File: src/rtl/ber_run_sequencer.sv
// ber_run_sequencer: run controller for the multi-core BER/FEC system: clear, table load, run to limit, drain, snapshot.
// Ports:
//   clk, rstn                     clock, asynchronous active-low reset
//   start, abort                  run request / terminate current run
//   frame_limit, err_limit        stop limits (0 disables), latched on start
//   tbl_addr, tbl_rd_data         probability table read port (data usable by the next edge)
//   probability_idx/in            system table write port (idx all-ones = no write)
//   sys_en, sys_rstn              system enable / active-low system reset
//   total_*                       live system counters
//   res_*                         counters snapshotted at the end of DRAIN
//   busy, done, aborted           status
module ber_run_sequencer #(
  parameter int N_ENTRIES    = 64,
  parameter int TBL_AW       = 6,
  parameter int CLR_CYCLES   = 4,
  parameter int DRAIN_CYCLES = 16
) (
  input  logic              clk,
  input  logic              rstn,
  input  logic              start,
  input  logic              abort,
  input  logic [63:0]       frame_limit,
  input  logic [63:0]       err_limit,
  output logic [TBL_AW-1:0] tbl_addr,
  input  logic [63:0]       tbl_rd_data,
  output logic [31:0]       probability_idx,
  output logic [63:0]       probability_in,
  output logic              sys_en,
  output logic              sys_rstn,
  input  logic [63:0]       total_bits,
  input  logic [63:0]       total_bit_errors_pre,
  input  logic [63:0]       total_bit_errors_post,
  input  logic [63:0]       total_frames,
  input  logic [63:0]       total_frame_errors,
  output logic [63:0]       res_bits,
  output logic [63:0]       res_err_pre,
  output logic [63:0]       res_err_post,
  output logic [63:0]       res_frames,
  output logic [63:0]       res_frame_err,
  output logic              busy,
  output logic              done,
  output logic              aborted
);
  typedef enum logic [2:0] {IDLE, CLEAR, LOAD, RUN, DRAIN, DONE} state_t;
  state_t state, state_d;
  logic [31:0] cnt, cnt_d, idx_d;
  logic [63:0] flim, elim, pin_d;
  logic [TBL_AW-1:0] addr_d;
  logic last, stop, wr, cap, rstn_d, en_d, busy_d, done_d, aborted_d;

  always_ff @(posedge clk or negedge rstn)
    if (!rstn) begin
      state           <= IDLE;
      cnt             <= '0;
      flim            <= '0;
      elim            <= '0;
      tbl_addr        <= '0;
      probability_idx <= '1;
      probability_in  <= '0;
      sys_en          <= 1'b0;
      sys_rstn        <= 1'b0;
      busy            <= 1'b0;
      done            <= 1'b0;
      aborted         <= 1'b0;
      res_bits        <= '0;
      res_err_pre     <= '0;
      res_err_post    <= '0;
      res_frames      <= '0;
      res_frame_err   <= '0;
    end else begin
      state           <= state_d;
      cnt             <= cnt_d;
      tbl_addr        <= addr_d;
      probability_idx <= idx_d;
      probability_in  <= pin_d;
      sys_en          <= en_d;
      sys_rstn        <= rstn_d;
      busy            <= busy_d;
      done            <= done_d;
      aborted         <= aborted_d;
      if (state == IDLE && start) begin
        flim <= frame_limit;
        elim <= err_limit;
      end
      if (cap) begin
        res_bits      <= total_bits;
        res_err_pre   <= total_bit_errors_pre;
        res_err_post  <= total_bit_errors_post;
        res_frames    <= total_frames;
        res_frame_err <= total_frame_errors;
      end
    end

  // LOAD spans N_ENTRIES+1 cycles: N_ENTRIES address cycles plus the final write cycle
  always_comb begin
    last = state == CLEAR ? cnt == 32'(CLR_CYCLES - 1) :
           state == LOAD  ? cnt == 32'(N_ENTRIES) :
           state == DRAIN ? cnt == 32'(DRAIN_CYCLES - 1) : 1'b0;
    stop = (flim != '0 && total_frames >= flim) || (elim != '0 && total_frame_errors >= elim) || abort;
    state_d = state == IDLE ? (start ? CLEAR : IDLE) :
              (state == CLEAR || state == LOAD) ? (abort ? IDLE : last ? (state == CLEAR ? LOAD : RUN) : state) :
              state == RUN   ? (stop ? DRAIN : RUN) :
              state == DRAIN ? (last ? DONE : DRAIN) : IDLE;
    cnt_d = state_d != state ? '0 : cnt + 32'd1;
  end

  // next values of the registered outputs
  always_comb begin
    wr        = state == LOAD && state_d == LOAD;
    idx_d     = wr ? cnt : '1;
    pin_d     = wr ? tbl_rd_data : probability_in;
    addr_d    = wr && cnt < 32'(N_ENTRIES - 1) ? TBL_AW'(cnt + 32'd1) : '0;
    rstn_d    = state_d != CLEAR;
    en_d      = state_d == RUN;
    busy_d    = state_d != IDLE;
    done_d    = state_d == DONE;
    cap       = state == DRAIN && last;
    aborted_d = state == IDLE && start ? 1'b0 :
                (state == CLEAR || state == LOAD || state == RUN) && abort ? 1'b1 : aborted;
  end
endmodule

File: config.mk
export PLATFORM = asap7
export DESIGN_NAME = ber_run_sequencer
export DESIGN_NICKNAME = d
export VERILOG_FILES = /design/src/rtl/ber_run_sequencer.sv
export SDC_FILE = /design/constraint.sdc
export NUM_CORES = 1
export LEC_CHECK = 0
export BUFFER_PORTS_ARGS = -buffer_cell BUFx2_ASAP7_75t_R
export CORE_MARGIN = 1
export CORE_UTILIZATION = 35
export CORNER = TC
export CTS_CLUSTER_SIZE = 30
export DETAILED_ROUTE_END_ITERATION = 16
export HOLD_SLACK_MARGIN = 10.0
export SYNTH_ARGS = -nofsm -noshare
export SYNTH_HDL_FRONTEND = slang
export SYNTH_SLANG_ARGS = --single-unit
File: constraint.sdc
# times in ps, capacitances in fF
create_clock -name clk -period 510 [get_ports clk]
set_input_delay 76.5 -clock clk [delete_from_list [all_inputs] [get_ports clk]]
set_output_delay 76.5 -clock clk [all_outputs]
set_load 0.5 [all_outputs]
# ---- Word level (Yosys, flattened, before mapping)
# Index checks and enable logic that the tools add are counted.
dict set report word_totals {
  wordCells 67
  register_bits 590
  latchBits 0
  out_inout_bits 427
  ram_bits 0
  rom_bits 0
  mem_count 0
}
dict set report classes {
  bitwise_logic 0
  eq_ne 12
  add_sub_neg 1
  multipliers 0
  n_reduce_logical 16
  mux 18
  shifts 0
  div 0
  n_lt_le_gt_ge 3
}
# op n
set op_table {}
lappend op_table {{64-bit >= comparator} 2}
lappend op_table {{64-bit nonzero test} 2}
lappend op_table {{32-bit 2-to-1 mux} 2}
lappend op_table {{32-bit by 1-bit adder with 32-bit output (second input constant)} 1}
lappend op_table {{32-bit by 2-bit equality test with 1-bit output (second input constant)} 1}
lappend op_table {{32-bit by 4-bit equality test with 1-bit output (second input constant)} 1}
lappend op_table {{32-bit by 7-bit equality test with 1-bit output (second input constant)} 1}
lappend op_table {{32-bit by 6-bit < comparator with 1-bit output (second input constant)} 1}
lappend op_table {{3-bit 2-to-1 mux} 7}
lappend op_table {{3-bit by 2-bit equality test with 1-bit output (second input constant)} 4}
lappend op_table {{1-bit 2-to-1 mux} 8}
lappend op_table {{1-bit logical AND} 7}
lappend op_table {{3-bit equality test (second input constant)} 2}
lappend op_table {{6-bit 2-to-1 mux} 1}
lappend op_table {{1-bit logical OR} 4}
lappend op_table {{3-bit by 1-bit equality test with 1-bit output (second input constant)} 1}
lappend op_table {{3-bit zero test} 1}
lappend op_table {{3-bit by 1-bit inequality test with 1-bit output (second input constant)} 1}
lappend op_table {{3-bit inequality test} 1}
lappend op_table {{3-bit nonzero test} 1}
lappend op_table {{2-bit nonzero test} 1}

# ---- Depth between registers and ports, before layout
# Gate-level depths: netlist of the first run.
dict set report logic_depth {
  depth_word 13
  ltp_mapped 14
  depth_no_buf 9
}

# ---- Least setup slack after synthesis of the first run
# No wires, ideal clock.
dict set report synth_path {
  path_type {register to register}
  from {register cnt[0]}
  to {register cnt[31]}
  t_required_ps 491.2
  period_less_slack_ps 518.6
  setup_slack_ps -8.6
  stages_incl_launch_ff 11
  t_arrival_ps 499.9
  path_buffers 1
  path_cell_list {DFFASRHQNx1 BUFx6f OR5x1 OR5x1 OR4x1 OR5x1 OR4x1 OR3x1 OR3x1 XOR2x2 AND2x2}
}
dict set report synth_between {
  elab_chain_cells 11
  elab_cells_between_ends 16
  cone_classes {1 x add/sub; 4 x eq/ne; 11 x mux}
}
# element line
set synth_lines {}
lappend synth_lines {{from (decl)} 46} ;# logic [31:0] cnt, cnt_d, idx_d;
lappend synth_lines {{from (signal assigned)} 72} ;# cnt <= cnt_d;
lappend synth_lines {{32-bit by 4-bit equality test with 1-bit output} 98} ;# state == DRAIN ? cnt == 32'(DRAIN_CYCLES - 1) : 1'b0;
lappend synth_lines {{1-bit 2-to-1 mux} 98}
lappend synth_lines {{1-bit 2-to-1 mux} 97} ;# state == LOAD ? cnt == 32'(N_ENTRIES) :
lappend synth_lines {{1-bit 2-to-1 mux} 96} ;# last = state == CLEAR ? cnt == 32'(CLR_CYCLES - 1) :
lappend synth_lines {{1-bit 2-to-1 mux} 103} ;# state == DRAIN ? (last ? DONE : DRAIN) : IDLE;
lappend synth_lines {{3-bit 2-to-1 mux} 103}
lappend synth_lines {{3-bit 2-to-1 mux} 102} ;# state == RUN ? (stop ? DRAIN : RUN) :
lappend synth_lines {{3-bit 2-to-1 mux} 101} ;# (state == CLEAR || state == LOAD) ? (abort ? IDLE : last ? (state == CLEAR ? LOAD : RUN) : state) :
lappend synth_lines {{3-bit 2-to-1 mux} 100} ;# state_d = state == IDLE ? (start ? CLEAR : IDLE) :
lappend synth_lines {{3-bit inequality test} 104} ;# cnt_d = state_d != state ? '0 : cnt + 32'd1;
lappend synth_lines {{32-bit 2-to-1 mux (*)} 104}
lappend synth_lines {{named net cnt_d[31]} 46}
# The timed path passes the listed nets; every way through them passes the cells marked *.
# A chain may end at the register's enable or synchronous reset.

# ---- Final worst setup path of the first run
dict set report layout_path {
  from {register cnt[3]}
  to {register res_err_pre[8]}
}
dict set report layout_between {
  elab_chain_cells 5
  elab_cells_between_ends 7
  cone_classes {3 x eq/ne; 3 x mux; 1 x reduce/logical}
}
# element line
set layout_lines {}
lappend layout_lines {{32-bit by 4-bit equality test with 1-bit output} 98}
lappend layout_lines {{1-bit 2-to-1 mux} 98}
lappend layout_lines {{1-bit 2-to-1 mux} 97}
lappend layout_lines {{1-bit 2-to-1 mux (*)} 96}
lappend layout_lines {{1-bit logical AND (*)} 117} ;# cap = state == DRAIN && last;
lappend layout_lines {{to (signal assigned)} 87} ;# res_err_pre <= total_bit_errors_pre;
lappend layout_lines {{to (decl)} 36} ;# output logic [63:0] res_err_pre,
# Mark *: on every way between the ends. The rest lies on a longest branch, timed or not.

==> impl_metrics.csv, run 1 <==
group,metric,value,unit
status,status,"finished, violations left",
status,violations,"max-slew violations, negative setup slack",
layout,stdcell_area,587,um2
power_and_ir_drop,total_power,3080,uW
critical_path,crit_fanout,143,
layout,nets,5583,
drt,routedWlPerCell,2.31,um
clock_tree,insertion_delay,101,ps
job,max-cap-violations,0,
drt,firstDrtPassIters,4,
drt,antenna_left,0,
yosys,ys_warn_count,1,
layout,area_growth,42.6,%
drt,first_iter_violations,627,
global_routing,grt_pass1_vias,31836,
critical_path,cp_slowest_cell,"OA21x2",
critical_path,cp_data_arrival_time,603,ps
drt,wirelength,12500,um
critical_path,cp.required,595,ps
timing,worst_clock_skew,11.7,ps
drt,vias,34802,
critical_path,start_kind,"flip-flop",
power_and_ir_drop,p_leak,0.485,uW
timing,finalWorstSetupSlack,-7.77,ps
critical_path,path_delay_family,"simple AND/OR/NAND/NOR gates",
floorplanning,core_area,0.00116,mm2
yosys,yosysTopAreaCell,"DFFASRHQNx1",
yosys,yosys.area_share.simple,0.179,
timing,fin_crit_sh,1.02,
min_path,holdCritPathClass,"in2reg",
power_and_ir_drop,ir_drop,2.52,mV
timing,rsz0062_at_grt,"false",
layout,diodes,0,
floorplanning,die_h,36.3,um
drt,drc,0,
yosys,synth_compound_area_frac,0.166,
yosys,synth_seq_cells,590,
place,detailed_place_hpwl,9250,um
timing,maxSlewHeadroom,-0.117,
yosys,synth-xor-area-share,0.0370,
timing,report.final.slew_viol_count,94,
timing,fmax,1930,MHz
power_and_ir_drop,power_density,5240,mW/mm2
floorplanning,start_util,0.353,
yosys,syn_area,411,um2
floorplanning,pin_count,943,
layout,drive_gt1_frac,0.540,
floorplanning,core.rowCount,126,
critical_path,critPathMaxStageDelay,69,ps
place,placedInstanceArea,512,um2
yosys,yosysMostFrequentCell,"DFFASRHQNx1",
timing,tightest_slew,358,ps
timing,fin_crit,518,ps
clock_tree,cts-resized-gates,0,
timing,setup_violations,35,
clock_tree,cts_made_buffers,35,
yosys,synth.distinct_cells,36,
place,portBuffers,942,
yosys,synth_comb_area_leader,"simple AND/OR/NAND/NOR gates",
drt,wl_m2,4280,um
yosys,synth.top_cells.by_area,"DFFASRHQNx1, OA21x2, OR2x2, INVx1, NOR2x1",
critical_path,path_cells,"BUFx3 -> AND4x1 -> AND5x1 -> AOI22x1 -> OR4x1 -> BUFx6f -> BUFx10 -> OA21x2",
drt,via_per_inst,6.43,
critical_path,worst_setup_path_end_kind,"flip-flop",
yosys,synth_commonest_cells,"DFFASRHQNx1, INVx1, OR2x2, OA21x2, NOR2x1",
clock_tree,cts_tree,"built",
clock_tree,cts-root-buf,"BUFx8",
yosys,synth_top_area_share,0.544,
floorplanning,die_w,36.3,um
layout,instances_no_fill,5409,
clock_tree,clock_path_buffers,3,
clock_tree,cts_sinks,590,
global_routing,grt_pass1_wl,18300,um
drt,route.m3.wl,5710,um
global_routing,grt_max_degree,149,
critical_path,crit_type,"reg2reg",
clock_tree,clkTransAtPathRegs,17,ps
yosys,synth_top_flop_cell,"DFFASRHQNx1",
timing,hold_viol,0,
layout,fillers,5907,
clock_tree,h-tree-depth,2,
layout,fin_util,0.504,
place,placedCellCount,4520,
critical_path,cp_num_buf_inv,3,
yosys,syn_area_per_cell,0.150,um2
yosys,ys_seq_area_frac,0.544,
yosys,synthAdderAreaFrac,0.00478,
global_routing,grt_overflow_total,0,
floorplanning,die-area,0.00132,mm2
global_routing,grt_use_total,0.110,
yosys,synthesis.instances,2748,
place,place_congestion,0.591,
yosys,async_reset_ff_frac,1.00,
drt,m4WireLength,1840,um
clock_tree,postCtsSetupBuffers,0,
## per-stage QoR
| step | setup WS, ps | hold WS [ps] | setup TNS (ps) |
|---|---|---|---|
| 5_1_grt | 8.33 | 10.0 | 0 |
| 6_report | -7.77 | 17.3 | -135 |
| 4_1_cts | 22.3 | 10.0 | 0 |
| 3_3_place_gp | 20.4 | 59.3 | 0 |
| 3_5_place_dp | 13.4 | 59.5 | 0 |
| 2_1_floorplan | 0.380 | 49.8 | 0 |
## power breakdown
part	total, uW	switching, uW	leakage (uW)	internal [uW]
clock network	1050	509	0.0214	538
logic	815	343	0.371	472
registers	1210	150	0.0933	1060
## placed cells by master (no fill, tap or decap), types with 4 or more instances in the layout
cell type,n
BUFx2,1770
DFFASRHQNx1,590
TIEHIx1,590
INVx1,439
OR2x2,337
OA21x2,331
NOR2x1,217
AO21x1,213
XOR2x2,80
NAND2x1,68
AND4x1,46
OA211x2,42
AND2x2,39
AND3x1,38
BUFx3,35
BUFx16f,30
AND5x1,27
AO22x1,26
OR3x1,21
AO221x1,18
XNOR2x2,15
MAJx2,15
BUFx10,14
OAI21x1,11
BUFx6f,10
AOI22x1,9
OR4x1,8
BUFx8,8
OR5x1,7
INVx4,6
AOI21x1,5
NAND3x1,4
INVx3,4
## final timing paths
kind / startpoint / endpoint / slack (ps) / cells after the start
worst max-delay path: cnt[3]$_DFF_PN0_ / res_err_pre[8]$_DFFE_PN0P_ / -8 / 8
worst min-delay path: err_limit[17] / elim[17]$_DFFE_PN0P_ / 17 / 3
worst max register to register: cnt[3]$_DFF_PN0_ / res_err_pre[8]$_DFFE_PN0P_ / -8 / 8
worst min register to register: cnt[23]$_DFF_PN0_ / probability_idx[23]$_DFF_PN1_ / 57 / 1
max in group asynchronous: rstn / res_frames[13]$_DFFE_PN0P_ / 356 / 3
min in group asynchronous: rstn / elim[33]$_DFFE_PN0P_ / 25 / 3
## timing repair
item | CTS | global route
hold buffers | 805 | 20
endpoints found under the setup margin | 0 | 0
endpoints found under the hold margin | 537 | 20
## state kept, by name, indices dropped and copies added, names as in the netlist, 6 cells and up
signal,count
probability_in,64
elim,64
res_frames,64
probability_idx,32
res_err_post,64
tbl_addr,6
res_bits,64
res_err_pre,64
flim,64
cnt,32
res_frame_err,64
## area by class of cell
| type | count | area (um2) | share of cell area |
|---|---|---|---|
| flip-flops and latches | 590 | 224 | 0.381 |
| multi-input cells | 1591 | 159 | 0.271 |
| repair buffers | 1820 | 136 | 0.231 |
| tie cells | 590 | 25.8 | 0.0440 |
| inverters | 439 | 19.2 | 0.0327 |
| clock buffers | 49 | 12.8 | 0.0218 |
| well taps | 316 | 9.21 | 0.0157 |
| clock inverters | 14 | 1.36 | 0.00231 |
## logic make-up (layout without fill, tap and decap cells)
kind of cell / Yosys count / in the layout
fa+ha+maj: 15 / 15
other cells: 1 / 590
simple gates: 815 / 815
buf+inv: 566 / 2322
compound gates: 666 / 666
xor+xnor: 95 / 95
flops: 590 / 590
## metal layers
layer,track usage,up-vias,part of all wire
M3,0.215,2608,0.46
M2,0.246,18788,0.34
M5,0.0320,8,0.053
M1,-,12837,-
M7,0,-,0
M4,0.0491,561,0.15
M6,0,0,0.00016
## tightest hold or removal path: cells and delay by family
family	cells	cell delay, ps
AO/OA/AOI/OAI	1	20
buffers and inverters	2	34
Power figures use the tool's default switching activity.
==> run 2, diff against run 1 <==
--- a/config.mk
+++ b/config.mk
@@ -6,9 +6,10 @@
 export NUM_CORES = 1
 export LEC_CHECK = 0
 export BUFFER_PORTS_ARGS = -buffer_cell BUFx2_ASAP7_75t_R
-export CORE_MARGIN = 1
+export CORE_MARGIN = 1.2
 export CORE_UTILIZATION = 35
 export CORNER = TC
+export CTS_BUF_LIST = BUFx8_ASAP7_75t_R
 export CTS_CLUSTER_SIZE = 30
 export DETAILED_ROUTE_END_ITERATION = 16
 export HOLD_SLACK_MARGIN = 10.0
==> run 2 against run 1 <==
The run ends with max-slew violations unresolved. Die area is 2.2% higher. Sequential cell count unchanged. Cell area fell by 2.9%. Sequential share of layout area increased by 1.2 points.
==> impl_metrics.csv, run 2 (synthesized netlist as in run 1, its figures left out) <==
group,metric,value,unit
status,status,"finished, violations left",
status,violations,"max-slew violations",
clock_tree,clkTransAtPathRegs,14,ps
layout,diodes,0,
layout,fillers,5977,
floorplanning,core_area,0.00116,mm2
global_routing,grt_pass1_wl,18500,um
critical_path,path_delay_family,"simple AND/OR/NAND/NOR gates",
place,portBuffers,942,
critical_path,critPathMaxStageDelay,78,ps
clock_tree,clock_path_buffers,3,
clock_tree,insertion_delay,94,ps
drt,antenna_left,0,
timing,worst_clock_skew,7.35,ps
power_and_ir_drop,ir_drop,2.32,mV
global_routing,grt_use_total,0.110,
floorplanning,die-area,0.00135,mm2
drt,wirelength,12700,um
layout,drive_gt1_frac,0.512,
timing,setup-tns-final,0,ps
clock_tree,cts_made_buffers,76,
layout,final_common_cell,"BUFx2",
layout,nets,5335,
floorplanning,start_util,0.353,
place,place_congestion,0.596,
floorplanning,die_h,36.7,um
critical_path,start_kind,"flip-flop",
timing,rsz0062_at_grt,"false",
floorplanning,die_w,36.7,um
critical_path,crit_fanout,74,
power_and_ir_drop,power_density,5440,mW/mm2
global_routing,grt_pass1_vias,30791,
drt,firstDrtPassIters,5,
timing,maxSlewHeadroom,-0.0212,
layout,area_growth,38.4,%
layout,fin_util,0.489,
timing,report.final.slew_viol_count,20,
clock_tree,cts_sinks,590,
timing,tightest_slew,327,ps
timing,hold_viol,0,
timing,fin_crit_sh,0.956,
clock_tree,cts-root-buf,"BUFx8",
timing,fmax,2050,MHz
clock_tree,postCtsSetupBuffers,0,
min_path,holdCritPathClass,"in2reg",
drt,via_per_inst,6.55,
clock_tree,h-tree-depth,3,
drt,routedWlPerCell,2.46,um
drt,vias,33958,
job,max-cap-violations,0,
critical_path,worst_setup_path_end_kind,"flip-flop",
place,detailed_place_hpwl,9770,um
timing,setup_violations,0,
drt,first_iter_violations,708,
power_and_ir_drop,p_leak,0.468,uW
floorplanning,core.rowCount,126,
critical_path,cp_data_arrival_time,572,ps
timing,fin_crit,487,ps
critical_path,cp.required,595,ps
global_routing,grt_overflow_total,0,
clock_tree,cts_tree,"built",
floorplanning,pin_count,943,
critical_path,path_cells,"AND4x1 -> AND5x1 -> AOI22x1 -> OR4x1 -> BUFx6f -> BUFx10 -> BUFx24 -> OA21x2",
critical_path,cp_slowest_cell,"DFFASRHQNx1",
global_routing,grt_max_degree,123,
critical_path,cp_num_buf_inv,3,
drt,drc,0,
critical_path,crit_type,"reg2reg",
layout,mostFrequentLayoutCells,"BUFx2, DFFASRHQNx1, TIEHIx1",
## run 2: cell count changes in the layout (fill, tap and decap cells not counted), sizes merged
cell / change
BUF: -250
INV: +28
## run 2: area by class of cell
cell class	count	area [um2]	share of cell area
Tap cell	316	9.21	0.0162
Inverter	439	19.2	0.0337
Clock inverter	42	2.20	0.00387
Clock buffer	88	15.4	0.0270
Sequential cell	590	224	0.393
Multi-Input combinational cell	1591	159	0.280
Tie cell	590	25.8	0.0453
Timing Repair Buffer	1531	115	0.202
## run 2: final timing paths
path,slack (ps),endpoint,start,cells past startpoint
worst max register to register,23,res_frames[28]$_DFFE_PN0P_,cnt[5]$_DFF_PN0_,8
max in group asynchronous,299,res_err_pre[46]$_DFFE_PN0P_,rstn,5
worst min register to register,59,res_err_pre[52]$_DFFE_PN0P_,res_err_pre[52]$_DFFE_PN0P_,1
min in group asynchronous,21,probability_in[36]$_DFFE_PN0P_,rstn,3
worst min-delay path,20,flim[28]$_DFFE_PN0P_,frame_limit[28],3
worst max-delay path,23,res_frames[28]$_DFFE_PN0P_,cnt[5]$_DFF_PN0_,8
## run 2: power breakdown
group          internal [uW]  leakage, uW  switching, uW
clock network            600       0.0227            510
registers               1070       0.0933            150
logic                    439        0.352            335
## run 2: what timing repair did
action,in CTS,in global routing
endpoints found under the setup margin,0,0
hold buffers,525,1
resized for setup,0,0
hold endpoints to repair,554,1
## run 2: metrics by stage
stage               instances  worst slack (ps)  total power [uW]  instance area [um2]  hold slack (ps)
floorplan                3337             0.380              1740                  437             49.8
global placement         4529              18.7              1930                  513             59.0
detailed placement       4529              17.7              1930                  513             59.5
CTS                      5184              28.2              3110                  569             10.0
global route             5187              2.19              3210                  570             10.1
finish                   5187              22.6              3100                  570             20.1
## run 2: worst register-to-register path: stages, from the launching register on
cell         delay, ps
DFFASRHQNx1         78
AND4x1              46
AND5x1              48
AOI22x1             13
OR4x1               47
BUFx6f              32
BUFx10              48
BUFx24              73
OA21x2              95
## run 2: layer usage
layer	wire length [um]	global-route usage	vias to the layer above
M7	0	0	-
M5	770	0.0401	6
M2	4530	0.249	18301
M1	-	-	12367
M6	0	0	0
M3	5650	0.206	2645
M4	1790	0.0496	639
==> run 3, diff against run 2 <==
--- a/config.mk
+++ b/config.mk
@@ -7,12 +7,13 @@
 export LEC_CHECK = 0
 export BUFFER_PORTS_ARGS = -buffer_cell BUFx2_ASAP7_75t_R
 export CORE_MARGIN = 1.2
-export CORE_UTILIZATION = 35
+export CORE_UTILIZATION = 40
 export CORNER = TC
-export CTS_BUF_LIST = BUFx8_ASAP7_75t_R
+export CTS_BUF_LIST = BUFx8_ASAP7_75t_R BUFx16f_ASAP7_75t_R
 export CTS_CLUSTER_SIZE = 30
 export DETAILED_ROUTE_END_ITERATION = 16
 export HOLD_SLACK_MARGIN = 10.0
+export PLACE_DENSITY = 0.68
 export SYNTH_ARGS = -nofsm -noshare
 export SYNTH_HDL_FRONTEND = slang
 export SYNTH_SLANG_ARGS = --single-unit
==> run 3 against run 2 <==
The flow now finishes without violations. Cell area is 1.3% higher. Critical path depth increased by 3. Die area down 12%. First-iteration DRC count is 18% higher. Critical endpoint is now probability_in[1]$_DFFE_PN0P_. Largest power group unchanged.
==> impl_metrics.csv, run 3 (synthesized netlist as in run 1, its figures left out) <==
group,metric,value,unit
clock_tree,h-tree-depth,2,
timing,fmax,2010,MHz
critical_path,crit_start,"cnt[3]$_DFF_PN0_",
global_routing,grt_overflow_total,0,
drt,vias,34526,
critical_path,crit_type,"reg2reg",
power_and_ir_drop,power_density,5200,mW/mm2
critical_path,cp.required,587,ps
timing,report.final.slew_viol_count,0,
floorplanning,pin_count,943,
floorplanning,core.rowCount,118,
timing,rsz0062_at_grt,"false",
critical_path,cp_slowest_cell,"OR4x2",
layout,seq_area,224,um2
critical_path,cp_data_arrival_time,575,ps
critical_path,start_kind,"flip-flop",
timing,fin_crit,498,ps
drt,routedWlPerCell,2.40,um
layout,fillers,4995,
global_routing,grt_max_degree,143,
drt,drc,0,
clock_tree,insertion_delay,98,ps
timing,maxSlewHeadroom,0.0366,
critical_path,crit_path_frequent_cell,"NOR2x1",
critical_path,crit_fanout,116,
clock_tree,clkTransAtPathRegs,20,ps
floorplanning,start_util,0.403,
layout,multi_input_area,159,um2
clock_tree,cts_tree,"built",
critical_path,r2r_cells,11,
timing,finalWorstSetupSlack,11.9,ps
critical_path,worst_setup_path_end_kind,"flip-flop",
timing,worst_clock_skew,10.9,ps
layout,instances_no_fill,5265,
place,placedCellCount,4496,
floorplanning,die_h,34.5,um
critical_path,reg2reg_slack,12,ps
critical_path,r2r-end,"probability_in[1]$_DFFE_PN0P_",
layout,area_growth,40.2,%
drt,antenna_left,0,
layout,nets,5460,
place,detailed_place_hpwl,9530,um
power_and_ir_drop,ir_drop,3.36,mV
timing,hold_viol,0,
critical_path,crit_end,"probability_in[1]$_DFFE_PN0P_",
timing,fin_crit_sh,0.977,
power_and_ir_drop,p_leak,0.476,uW
status,status,"finished, final reports clean",
layout,stdcell_area,577,um2
timing,fin_hold_ws,15.8,ps
critical_path,critPathMaxStageDelay,61,ps
floorplanning,die-area,0.00119,mm2
place,portBuffers,942,
global_routing,grt_pass1_wl,18400,um
clock_tree,cts_sinks,590,
global_routing,grt_use_total,0.122,
clock_tree,cts-root-buf,"BUFx8",
layout,diodes,0,
timing,setup-tns-final,0,ps
place,place_congestion,0.598,
min_path,holdCritPathClass,"in2reg",
layout,drive_gt1_frac,0.528,
drt,firstDrtPassIters,4,
timing,tightest_slew,308,ps
clock_tree,clock_path_buffers,3,
layout,mostFrequentLayoutCells,"BUFx2, DFFASRHQNx1, TIEHIx1",
clock_tree,cts_made_buffers,35,
job,max-cap-violations,0,
floorplanning,core_area,0.00102,mm2
global_routing,grt_pass1_vias,31418,
place,placedInstanceArea,511,um2
drt,wirelength,12600,um
drt,via_per_inst,6.56,
drt,first_iter_violations,832,
critical_path,path_cells,"BUFx3 -> AND4x1 -> AND5x1 -> AOI22x1 -> OR4x2 -> NAND2x1 -> NOR2x1 -> AND3x2 -> BUFx24 -> NOR2x1 -> AO21x1",
place,pre_cts_slack,17.0,ps
layout,final_common_cell,"BUFx2",
floorplanning,die_w,34.5,um
critical_path,reg2reg_from,"cnt[3]$_DFF_PN0_",
timing,setup_violations,0,
==> run 3: cell count changes in the layout (fill, tap and decap cells not counted), moves of 3 or more <==
cell     delta
BUFx10      -3
BUFx16f    +30
BUFx2     +175
BUFx3       -5
BUFx6f      -3
BUFx8      -78
INVx1      -27
INVx2       +3
INVx8       +3
==> run 3: worst min-delay path by stage <==
stage                                start                        endpoint  cells after the start
5_1_grt                    frame_limit[35]            flim[35]$_DFFE_PN0P_                      3
3_5_place_dp   res_err_pre[51]$_DFFE_PN0P_     res_err_pre[51]$_DFFE_PN0P_                      1
2_1_floorplan                         rstn    probability_idx[0]$_DFF_PN1_                      0
6_report         total_bit_errors_post[50]    res_err_post[50]$_DFFE_PN0P_                      3
4_1_cts                    tbl_rd_data[19]  probability_in[19]$_DFFE_PN0P_                      3
3_3_place_gp   res_err_pre[51]$_DFFE_PN0P_     res_err_pre[51]$_DFFE_PN0P_                      1
==> run 3: metrics by stage <==
step           utilization  total power, uW
5_1_grt              0.565             3090
3_5_place_dp         0.501             1930
4_1_cts              0.561             3000
6_report             0.565             3000
3_3_place_gp         0.501             1920
2_1_floorplan            -             1740
==> run 3: layer usage <==
layer / global-route usage / share of wire / vias to the layer above / wire length (um)
M1: - / - / 12590 / -
M2: 0.270 / 0.32 / 18512 / 4110
M3: 0.236 / 0.46 / 2825 / 5780
M4: 0.0575 / 0.16 / 589 / 1990
M5: 0.0408 / 0.061 / 8 / 765
M6: 0 / 0 / 2 / 0
M7: 0 / 0.000079 / - / 1
==> run 3: power breakdown <==
group | switching, uW | internal, uW
Sequential | 152 | 1060
Clock | 502 | 487
Combinational | 341 | 455
==> run 3: area by class of cell <==
cell class              instances  area share
clock buffers                  40      0.0197
flip-flops and latches        590       0.388
tie cells                     590      0.0447
well taps                     296      0.0150
multi-input cells            1591       0.276
repair buffers               1697       0.220
inverters                     439      0.0333
clock inverters                22     0.00336
==> run 3: worst max-delay path: cells and delay by family, from the launching register on <==
family	cells	cell delay, ps
DFF	1	60
and+or+nand+nor	7	261
buffers and inverters	2	58
AOI/OAI and AO/OA	2	36
==> run 3: timing repair <==
| item | in CTS | in global routing |
|---|---|---|
| setup endpoints to repair | 0 | 51 |
| resized for setup | 0 | 2 |
| hold endpoints to repair | 531 | 46 |
| hold buffers | 667 | 34 |
| setup buffers | 0 | 3 |
